$ cat src/rtl/blake2_hash_arbiter.sv
// Round-robin lock arbiter sharing one BLAKE2 compression core between N_REQ
// message controllers; a requester owns the core from INIT through its digest.
module blake2_hash_arbiter #(
  parameter int N_REQ       = 2,
  parameter int BLOCK_WIDTH = 8,
  parameter int DATA_LENGTH = 8
) (
  input  logic                         i_clk,
  input  logic                         i_reset,
  input  logic [N_REQ-1:0]             i_cmd_valid,
  input  logic [2*N_REQ-1:0]           i_cmd_op,
  input  logic [N_REQ*BLOCK_WIDTH-1:0] i_cmd_block,
  input  logic [N_REQ*DATA_LENGTH-1:0] i_cmd_length,
  output logic [N_REQ-1:0]             o_cmd_ready,
  output logic [N_REQ-1:0]             o_done,
  output logic [N_REQ-1:0]             o_owner,
  output logic                         o_err,
  output logic                         o_init,
  output logic                         o_next,
  output logic                         o_final,
  output logic [BLOCK_WIDTH-1:0]       o_block,
  output logic [DATA_LENGTH-1:0]       o_data_length,
  input  logic                         i_hash_ready,
  input  logic                         i_digest_valid
);
  localparam int IW = $clog2(N_REQ);

  localparam logic [1:0] OP_ILL  = 2'b00;
  localparam logic [1:0] OP_INIT = 2'b01;
  localparam logic [1:0] OP_NEXT = 2'b10;
  localparam logic [1:0] OP_FIN  = 2'b11;

  typedef enum logic [2:0] {S_IDLE, S_LOCKED, S_ISSUE, S_BUSY, S_DIGEST} state_t;

  state_t                r_state;
  logic [IW-1:0]         r_rr;
  logic [IW-1:0]         r_own_idx;
  logic [1:0]            r_op;
  logic                  r_guard;

  logic [N_REQ-1:0]      w_init_req;
  logic [IW-1:0]         w_win;
  logic                  w_win_vld;
  logic [IW-1:0]         w_acc_idx;
  logic [1:0]            w_acc_op;
  logic [BLOCK_WIDTH-1:0] w_acc_blk;
  logic [DATA_LENGTH-1:0] w_acc_len;
  logic                  w_acc;

  always_comb begin
    for (int i = 0; i < N_REQ; i++)
      w_init_req[i] = i_cmd_valid[i] && (i_cmd_op[2*i +: 2] == OP_INIT);
  end

  // Walk downward so the last hit is the first eligible index at or above rr.
  always_comb begin
    w_win     = '0;
    w_win_vld = 1'b0;
    for (int k = N_REQ-1; k >= 0; k--) begin
      if (w_init_req[(int'(r_rr) + k) % N_REQ]) begin
        w_win     = IW'((int'(r_rr) + k) % N_REQ);
        w_win_vld = 1'b1;
      end
    end
  end

  always_comb begin
    o_cmd_ready = '0;
    if (i_hash_ready) begin
      if (r_state == S_IDLE && w_win_vld)
        o_cmd_ready[w_win] = 1'b1;
      else if (r_state == S_LOCKED && i_cmd_valid[r_own_idx])
        o_cmd_ready[r_own_idx] = 1'b1;
    end
  end

  assign w_acc     = |o_cmd_ready;
  assign w_acc_idx = (r_state == S_IDLE) ? w_win : r_own_idx;

  always_comb begin
    w_acc_op  = '0;
    w_acc_blk = '0;
    w_acc_len = '0;
    for (int i = 0; i < N_REQ; i++) begin
      if (w_acc_idx == IW'(i)) begin
        w_acc_op  = i_cmd_op[2*i +: 2];
        w_acc_blk = i_cmd_block[i*BLOCK_WIDTH +: BLOCK_WIDTH];
        w_acc_len = i_cmd_length[i*DATA_LENGTH +: DATA_LENGTH];
      end
    end
  end

  always_ff @(posedge i_clk) begin
    if (i_reset) begin
      r_state       <= S_IDLE;
      r_rr          <= '0;
      r_own_idx     <= '0;
      r_op          <= '0;
      r_guard       <= 1'b0;
      o_owner       <= '0;
      o_done        <= '0;
      o_err         <= 1'b0;
      o_init        <= 1'b0;
      o_next        <= 1'b0;
      o_final       <= 1'b0;
      o_block       <= '0;
      o_data_length <= '0;
    end else begin
      o_init  <= 1'b0;
      o_next  <= 1'b0;
      o_final <= 1'b0;
      o_err   <= 1'b0;
      o_done  <= '0;
      case (r_state)
        S_IDLE, S_LOCKED: begin
          if (w_acc) begin
            if (r_state == S_IDLE) begin
              o_owner   <= o_cmd_ready;
              r_own_idx <= w_acc_idx;
            end
            // An illegal opcode is swallowed without touching the core.
            if (w_acc_op == OP_ILL) begin
              o_err <= 1'b1;
            end else begin
              r_op          <= w_acc_op;
              o_block       <= w_acc_blk;
              o_data_length <= w_acc_len;
              o_init        <= (w_acc_op == OP_INIT);
              o_next        <= (w_acc_op == OP_NEXT);
              o_final       <= (w_acc_op == OP_FIN);
              r_state       <= S_ISSUE;
            end
          end
        end
        S_ISSUE: begin
          r_guard <= 1'b1;
          r_state <= S_BUSY;
        end
        S_BUSY: begin
          // Core may still show the pre-command hash_ready in the first cycle.
          if (r_guard)
            r_guard <= 1'b0;
          else if (i_hash_ready)
            r_state <= (r_op == OP_FIN) ? S_DIGEST : S_LOCKED;
        end
        S_DIGEST: begin
          if (i_digest_valid) begin
            o_done  <= o_owner;
            o_owner <= '0;
            r_rr    <= (r_own_idx == IW'(N_REQ-1)) ? '0 : r_own_idx + IW'(1);
            r_state <= S_IDLE;
          end
        end
        default: r_state <= S_IDLE;
      endcase
    end
  end
endmodule

$ cat config.mk
export PLATFORM = asap7
export DESIGN_NAME = blake2_hash_arbiter
export DESIGN_NICKNAME = d
export VERILOG_FILES = /design/src/rtl/blake2_hash_arbiter.sv
export SDC_FILE = /design/constraint.sdc
export NUM_CORES = 1
export LEC_CHECK = 0
export CAP_MARGIN = 20
export CORE_MARGIN = 1
export CORE_UTILIZATION = 45
export CORNER = WC
export CTS_BUF_LIST = BUFx4_ASAP7_75t_R BUFx8_ASAP7_75t_R
export CTS_CLUSTER_SIZE = 10
export DETAILED_ROUTE_END_ITERATION = 12
export DONT_BUFFER_PORTS = 1
export GPL_TIMING_DRIVEN = 0
export HOLD_SLACK_MARGIN = 2.0
export SKIP_LAST_GASP = 1
export SLEW_MARGIN = 10
export SYNTH_ARGS = -nofsm -noshare
export SYNTH_HDL_FRONTEND = slang
export SYNTH_SLANG_ARGS = --single-unit
$ cat constraint.sdc
# times in ps, capacitances in fF
create_clock -name i_clk -period 620 [get_ports i_clk]
set_input_delay 0 -clock i_clk [delete_from_list [all_inputs] [get_ports i_clk]]
set_output_delay 0 -clock i_clk [all_outputs]
set_load 0.5 [all_outputs]
### After elaboration in Yosys (flattened, before gate mapping)

Cells that the tools add are included.

* output and inout bits: 26
* flip-flop bits (word level): 32
* bits of input ports: 42
* logic and storage cells: 99

* bitwise operators: 6
* add/subtract/negate cells: 2
* magnitude comparators: 6
* mux-type cells: 36
* equal/unequal tests: 16
* reduce and logical (&&, ||, !) cells: 20

Operators by type and width (number)
* $mux W3: 6
* $mux W1: 16
* $mux W8: 2
* $mux W2: 7
* $ne A2 B2 Y1 const B: 6
* $pmux W3 S4: 1
* $eq A2 B1 Y1 const B: 3
* $eq A2 B2 Y1 const B: 3
* $eq A3 B2 Y1 const B: 2
* $logic_and A1 B1 Y1: 6
* $lt A1 B2 Y1 const B: 3
* $reduce_and A3 Y1: 2
* $reduce_or A3 Y1: 2
* $not A1 Y1: 5
* $reduce_and A5 Y1: 1
* $pmux W2 S2: 1
* $reduce_and A4 Y1: 1
* $reduce_bool A2 Y1: 2
* $reduce_or A2 Y1: 2
* $reduce_or A4 Y1: 1
* $eq A3 B1 Y1 const B: 1
* $eq A3 B3 Y1 const B: 1
* $logic_not A3 Y1: 1
* $lt A2 B3 Y1 const B: 1
* other kinds (7): 10

### Longest topological paths before layout

Gate-level depths: netlist (run 1).

* depth after elaboration: 16
* gate-level depth with buffers: 9
* depth with buffers taken out: 6

### Least setup slack after synthesis (run 1)

OpenSTA, ideal clock, no wires.

* kind: reg-to-reg
* start: register r_state[2]
* end: register o_block[3]
* slack: 137.6 ps
* data arrival time: 455.6 ps
* path buffers: 3
* setup time: 26.8 ps
* stages on the path, launching flop included: 10
* cells stage by stage: DFFHQNx1 -> BUFx6f -> NAND3x2 -> OR4x2 -> OA211x2 -> AO211x2 -> BUFx6f -> NAND2x1 -> OA211x2 -> BUFx6f

* word-level cells in the longest chain between the ends: 7

RTL lines
* start, declared: line 35 `state_t r_state;`
* start signal, assigned: line 144 `r_state <= (r_op == OP_FIN) ? S_DIGEST : S_LOCKED;`
* $eq A3 B1 Y1: line 72, 114
* $logic_and A1 B1 Y1: line 72 `else if (r_state == S_LOCKED && i_cmd_valid[r_own_idx])`
* $mux W2: line 72
* $mux W2: line 70 `if (r_state == S_IDLE && w_win_vld)`
* $mux W2: line 69 `if (i_hash_ready) begin`
* $reduce_or A2 Y1: line 77 `assign w_acc = |o_cmd_ready;`
* $reduce_and A3 Y1 (no source line)
* end signal, assigned: line 126 `o_block <= w_acc_blk;`
* end, declared: line 21 `output logic [BLOCK_WIDTH-1:0] o_block,`

Several ways; a longest one is shown, not always the timed one.
A chain may end at the register's enable or synchronous reset.

### Worst setup path in the final report (run 1)

* start: register r_state[0]
* end: register o_block[4]

Same word-level chain as after synthesis.

==> summary.md, run 1 <==
| Metric | Value |
|---|---|
| Gr usage total | `7.49%` |
| Reg power frac | `47.1%` |
| Syn Nets | `280` |
| Total Routed Length | `597 um` |
| Dominant synthesized flop cell | `DFFHQNx1` |
| Worst path max stage delay | `104 ps` |
| Setup total negative slack | `0 ps` |
| XOR/XNOR share of the synthesized area | `0%` |
| Hold Crit Start | `i_digest_valid` |
| Internal power | `84.3 uW` |
| Hold Worst Slack | `6.85 ps` |
| Worst Path Max Fanout | `10` |
| Synthesized area | `28.8 sq um` |
| Clk_skew | `4.70 ps` |
| Max_slew headroom | `72.6%` |
| Post-place setup slack | `113 ps` |
| Setup repair after global routing missed its margin | `no` |
| Minimum clock period | `512 ps` |
| Max Slew Vio Count | `0` |
| Pin count of the biggest net entering global routing | `11` |
| H-tree depth | `2` |
| First drt pass iteration count | `3` |
| DIE AREA | `99.9 sq um` |
| # IOs | `68` |
| Compound-Gate Fraction of Synth Area | `26.5%` |
| Tcrit/Tclk final | `82.5%` |
| Worst EP arrival | `588 ps` |
| Combinational power share | `24.7%` |
| Max-cap violations | `0` |
| Synth area leader | `DFFHQNx1` |
| Cell family contributing the most delay on the critical path | `compound AO/OA/AOI/OAI gates` |
| Top post-synthesis cells by area | `DFFHQNx1 (32%), OA211x2 (8.5%), NAND2x1 (7.0%)` |
| Status | `completed` |
| Power per Cell Area | `3410 nW/um^2` |
| P_sw | `29.6 uW` |
| Leak pwr | `491 nW` |
| Synth Warn # | `1` |
| Slew @ Worst Pin | `87.8 ps` |
| Sw frac | `25.9%` |
| CTS tree | `done` |
| Vias per cell | `6.22` |
| Worst hold path type | `in -> reg` |
| Critical path type | `reg -> reg` |
| Final WS setup | `108 ps` |
| Slowest CP cell | `DFFHQNx1` |
| CTS Buf Count | `5` |
| Commonest cells in the synthesized netlist | `INVx1 (39), DFFHQNx1 (32), NAND2x1 (23), AO21x1 (22), OA211x2 (21)` |
| Skew-Pair Late Insertion Delay | `78 ps` |
| Ratio of cells with drive above 1 in the final layout | `45.0%` |
| Die span in x | `9.99 um` |
| Drt wl/cell | `1.78 um` |
| Clock slew at reported path FFs | `31 ps` |
| Vias in the first global route | `2028` |
| Fmax | `1.95 GHz` |
| CP Launch Point | `r_state[0]` |
| Syn_area_per_cell | `0.121 sq um` |
| Final #Nets | `319` |
| Rows | `29` |
| Most frequent CP cell | `BUFx6f` |
| Clk sink count | `32` |
| CP endpoint kind | `flop` |
| Library cells used by synthesis | `31` |
| Crit path cell chain | `BUFx6f, AND3x4, AND4x1, OA31x2, AO211x2, BUFx6f, NAND2x1, OA211x2, BUFx6f` |
| Post-DP HPWL | `439 um` |
| Clock root buffer | `BUFx4` |
| R2R Path Start | `r_state[0]` |
| Final std cells w/o fill | `336` |
| Chip Height | `9.99 um` |
| Drc violations | `0` |
| Adder-cell area share of the yosys netlist | `0%` |
| Final Util | `54.0%` |
| Final Hold Fails | `0` |
| DR iter-0 viols | `32` |
| Synth async-reset ratio | `0%` |
| Via count | `2089` |
| Sequential share of the synthesized area | `32.5%` |
| Core region area | `62.2 sq um` |
| IO Port Bufs | `0` |
| Most frequent cell after synthesis | `INVx1` |
| Buffers and inverters on the worst path | `3` |
| Mapped Cells | `238` |
| GRT Residual Overflow | `0` |
| Placer Congestion | `0.545` |
| Routed Antenna Nets | `0` |
| Top cell type's share of synthesized area | `32.5%` |
| First-pass GRT wire length | `929 um` |
| Max clock buf depth | `2` |
| Peak supply drop | `0.000788 V` |
| Seq cells post-synth | `32` |
| Dpl cells | `296` |
| Resized Gates After CTS | `0` |
| Simple-gate area share of the yosys netlist | `22.5%` |
| Layout area overhead | `16.8%` |
| Crit path launch type | `flop` |
| Clock Power Share | `28.2%` |
| Largest family of logic cells by synthesized area | `compound AO/OA/AOI/OAI gates` |
| Worst Path Required | `696 ps` |
| # diodes | `0` |
| Final setup fails | `0` |
| Initial Util | `46.3%` |
## registers in the layout, summed over array words and instances (netlist names)
name           flops
o_block            8
o_data_length      8
r_state            3
o_done             2
o_owner            2
r_op               2
o_err              1
o_final            1
o_init             1
o_next             1
r_guard            1
r_own_idx          1
r_rr               1
## final cells by class
class,count,area (sq um)
plain buffers,32,3.62
well taps,58,1.69
fillers,378,28.6
inverters,39,1.71
flip-flops and latches,32,9.33
multi-input cells,135,14.1
repair buffers,32,2.33
clock buffers,6,0.685
clock inverters,2,0.117
## repair_timing
item / in CTS / in global routing
hold buffers: 32 / 0
endpoints found under the hold margin: 27 / 0
setup buffers: 0 / 0
## per-stage QoR
step           instance area (sq um)  total power, mW
3_3_place_gp                    30.4           0.0811
6_report                        33.6            0.114
5_1_grt                         33.6            0.118
2_1_floorplan                   28.8           0.0787
4_1_cts                         33.6            0.115
3_5_place_dp                    30.4           0.0812
## layout by cell type, fill, tap and decap left out, types with 3 or more instances in the layout
cell type	netlist	routed
BUFx3	7	7
BUFx6f	13	13
DFFHQNx1	32	32
AND2x2	3	3
NAND2x1	23	23
BUFx2	10	42
OA211x2	21	21
OR3x1	6	6
OR4x1	4	4
AOI21x1	3	3
NOR2x1	8	8
AND4x1	6	6
OR2x2	4	4
INVx1	39	39
AND3x1	4	4
AO21x1	22	22
OA21x2	17	17
BUFx4	0	5
## cells by family (layout without fill, tap and decap cells)
kind of cell,Yosys count,count (layout)
AO/OA/AOI/OAI,70,70
buffers and inverters,71,111
flip-flops,32,32
AND/OR/NAND/NOR,65,65
## power by group through the flow
stage | Combinational, mW | Clock [mW] | Sequential [mW]
after floorplan | 0.0232 | 0 | 0.0555
after global placement | 0.0254 | 0 | 0.0557
after detailed placement | 0.0254 | 0 | 0.0558
after CTS | 0.0284 | 0.0330 | 0.0539
after global routing | 0.0296 | 0.0345 | 0.0541
final | 0.0282 | 0.0323 | 0.0539
## routing by layer
layer	global-route usage, %	wire (um)	vias up
M4	3.49	65	44
M1	-	-	852
M2	16.0	233	1058
M6	0	0	0
M3	13.4	251	135
M7	0	0	-
M5	4.03	47	0
## path summary, 6_finish.rpt
path	cells after the start	endpoint	slack, ps
worst min register to register	1	o_done[1]	79
worst min-delay path	5	o_done[0]	7
worst max register to register	9	o_block[4]	108
worst max-delay path	9	o_block[4]	108
## worst reg2reg max path, delay by kind of cell, from the launching register on
kind            cells  stage delay [ps]
buf+inv             3              123
simple gates        3              109
compound gates      3              174
flops               1              104
Note: power is estimated with default switching activity, not from simulation.
==> inputs of run 2 (changes only) <==
clock period = 460 ps   (was 620 ps; I/O delays follow)
==> run 2 against run 1 <==
Clock-buffer cell count is 1 higher. Highest routed layer unchanged. Global-route usage is 0.45 points higher. Via count is 5.8% higher. Critical path depth stayed put. Clock power is 48% higher. Clock skew is 0.63 ps higher. Critical path type unchanged. Total power is 41% higher. Core utilization is 3.2 points higher. First-iteration DRC count is 69% lower. Largest cell class unchanged. The flow now finishes with violations (setup timing).
==> summary.md, run 2 (synthesized netlist as in run 1, its figures left out) <==
| Metric | Value |
|---|---|
| Drt wl/cell | `1.70 um (-4.3%)` |
| Largest registers | `o_block (8), o_data_length (8), r_state (3)` |
| Crit path launch type | `flop` |
| Final WS setup | `-11.8 ps (-120 ps)` |
| Fmax | `2.12 GHz (+8.5%)` |
| Gr usage total | `7.94% (+0.45 points)` |
| Most frequent cells in the layout | `BUFx2 (79), INVx1 (39), DFFHQNx1 (32)` |
| Max-cap violations | `0 (unchanged)` |
| CTS tree | `done` |
| H-tree depth | `2 (unchanged)` |
| Crit path depth | `9 (unchanged)` |
| Setup repair after global routing missed its margin | `yes` |
| Pin count of the biggest net entering global routing | `11 (unchanged)` |
| Worst path max stage delay | `84 ps (-19 ps)` |
| Final setup fails | `15 (+15)` |
| Chip Height | `9.99 um (unchanged)` |
| CTS Buf Count | `5 (unchanged)` |
| R2R depth | `9 (unchanged)` |
| Vias per cell | `6.09 (-2.0%)` |
| Clk_skew | `5.34 ps (+0.633 ps)` |
| GRT Residual Overflow | `0 (unchanged)` |
| R2r endpoint | `o_data_length[2]` |
| Worst Path Max Fanout | `8 (-2)` |
| R2R Path Start | `r_state[2]` |
| DIE AREA | `99.9 sq um (unchanged)` |
| Commonest non-fill, non-tap cell in the layout | `BUFx2` |
| Initial Util | `46.3% (unchanged)` |
| Vias in the first global route | `2203 (+8.6%)` |
| Ratio of cells with drive above 1 in the final layout | `52.5% (+7.5 points)` |
| Slowest CP cell | `DFFHQNx1` |
| Max_slew headroom | `72.5% (about the same)` |
| Worst Path Required | `518 ps (-178 ps)` |
| Crit path cell chain | `BUFx6f, BUFx3, AO31x2, OR2x2, OA211x2, AO211x2, BUFx6f, NAND2x1, OA211x2` |
| Worst EP arrival | `530 ps (-58 ps)` |
| R2r setup slk | `-12 ps (-120 ps)` |
| Post-DP HPWL | `435 um (-1.1%)` |
| Max clock buf depth | `2 (unchanged)` |
| Setup crit end | `o_data_length[2]` |
| Via count | `2211 (+5.8%)` |
| Cell family contributing the most delay on the critical path | `compound AO/OA/AOI/OAI gates` |
| Critical path type | `reg -> reg` |
| Violated checks | `setup timing` |
| Core region area | `62.2 sq um (unchanged)` |
| Drc violations | `0 (unchanged)` |
| # IOs | `68 (unchanged)` |
| Die span in x | `9.99 um (unchanged)` |
| First-pass GRT wire length | `997 um (+7.3%)` |
| Status | `complete, but fails checks` |
| Placer Congestion | `0.518 (-5.0%)` |
| Post-place setup slack | `-43.5 ps (-156 ps)` |
| Final #Nets | `347 (+8.8%)` |
| CP Launch Point | `r_state[2]` |
| # diodes | `0 (unchanged)` |
| Worst hold path type | `in -> reg` |
| Peak supply drop | `0.00116 V (+47%)` |
| Buffers and inverters on the worst path | `3 (unchanged)` |
| IO Port Bufs | `0 (unchanged)` |
| Clk sink count | `32 (unchanged)` |
| Layout area overhead | `23.6%` |
| Clock root buffer | `BUFx4` |
| Clock slew at reported path FFs | `32 ps (about the same)` |
| Final Hold Fails | `0 (unchanged)` |
| Minimum clock period | `472 ps (-39.9 ps)` |
| Rows | `29 (unchanged)` |
| Max Slew Vio Count | `0 (unchanged)` |
| Setup total negative slack | `-139 ps (-139 ps)` |
| First drt pass iteration count | `4 (+1)` |
| Tcrit/Tclk final | `103% (+20 points)` |
| Skew-Pair Late Insertion Delay | `78 ps (about the same)` |
| Total Routed Length | `617 um (+3.4%)` |
| Power per Cell Area | `4530 nW/um^2 (+33%)` |
| DR iter-0 viols | `10 (-69%)` |
| CP endpoint kind | `flop` |
| Hold Worst Slack | `7.53 ps (+0.679 ps)` |
| Slew @ Worst Pin | `88.0 ps (+0.170 ps)` |
| Routed Antenna Nets | `0 (unchanged)` |
| Leak pwr | `490 nW (-0.29%)` |
==> run 2: changes by cell type in the layout (fill, tap and decap cells not counted) <==
cell | before | now
NAND2x1 | 23 | 15
BUFx8 | 1 | 2
BUFx6f | 13 | 5
NAND2x2 | 0 | 8
INVx2 | 2 | 0
BUFx3 | 7 | 6
BUFx2 | 42 | 79
==> run 2: area by class of cell <==
cell class / instances / area [sq um]
fillers: 346 / 26.6
multi-input cells: 135 / 14.6
flip-flops and latches: 32 / 9.33
repair buffers: 77 / 5.74
inverters: 39 / 1.71
well taps: 58 / 1.69
plain buffers: 15 / 1.65
clock buffers: 7 / 0.860
==> run 2: timing repair <==
action | in CTS | in global routing
endpoints found under the setup margin | 17 | 18
endpoints found under the hold margin | 27 | 1
hold buffers | 59 | 1
resized for setup | 8 | 4
pin swaps | 18 | 9
setup buffers | 12 | 3
gates cloned | 2 | 0
==> run 2: report_power, final <==
part | total, mW | switching (mW) | leakage, nW | internal, mW
registers | 0.0730 | 0.00275 | 82.8 | 0.0702
clock network | 0.0478 | 0.0210 | 14.9 | 0.0267
logic | 0.0403 | 0.0167 | 392 | 0.0232
total | 0.161 | 0.0405 | 490 | 0.120
==> run 2: worst min path at each step <==
| stage | from | end | slack (ps) | depth (start not counted) |
|---|---|---|---|---|
| finish | i_digest_valid | o_done[0] | 8 | 5 |
| global route | i_cmd_op[1] | o_next | 10 | 5 |
| CTS | i_cmd_block[3] | o_block[3] | 2 | 3 |
| detailed placement | i_hash_ready | o_cmd_ready[0] | 20 | 1 |
| global placement | i_hash_ready | o_cmd_ready[0] | 20 | 1 |
| floorplan | i_hash_ready | o_cmd_ready[0] | 17 | 1 |
==> run 2: worst register-to-register path, stage delays in order, from the launching register on <==
cell and delay [ps]:
DFFHQNx1 84, BUFx6f 39, BUFx3 30, AO31x2 36, OR2x2 40, OA211x2 57
AO211x2 61, BUFx6f 47, NAND2x1 17, OA211x2 41
==> run 2: layer usage <==
| layer | part of all wire [%] | routed length [um] | up-vias | global-route usage [%] |
|---|---|---|---|---|
| M1 | - | - | 907 | - |
| M4 | 9.9 | 61 | 42 | 3.66 |
| M5 | 7.5 | 46 | 0 | 3.94 |
| M2 | 39 | 242 | 1140 | 16.8 |
| M7 | 0 | 0 | - | 0 |
| M6 | 0 | 0 | 0 | 0 |
| M3 | 43 | 267 | 122 | 14.6 |
==> run 2: through the flow <==
step | area [sq um] | util, % | instances | power [mW]
after floorplan | 28.9 | - | 238 | 0.106
after global placement | 30.6 | 49.2 | 296 | 0.110
after detailed placement | 30.6 | 49.2 | 296 | 0.110
after CTS | 35.1 | 56.4 | 359 | 0.161
after global routing | 35.5 | 57.2 | 363 | 0.166
final | 35.5 | 57.2 | 363 | 0.161
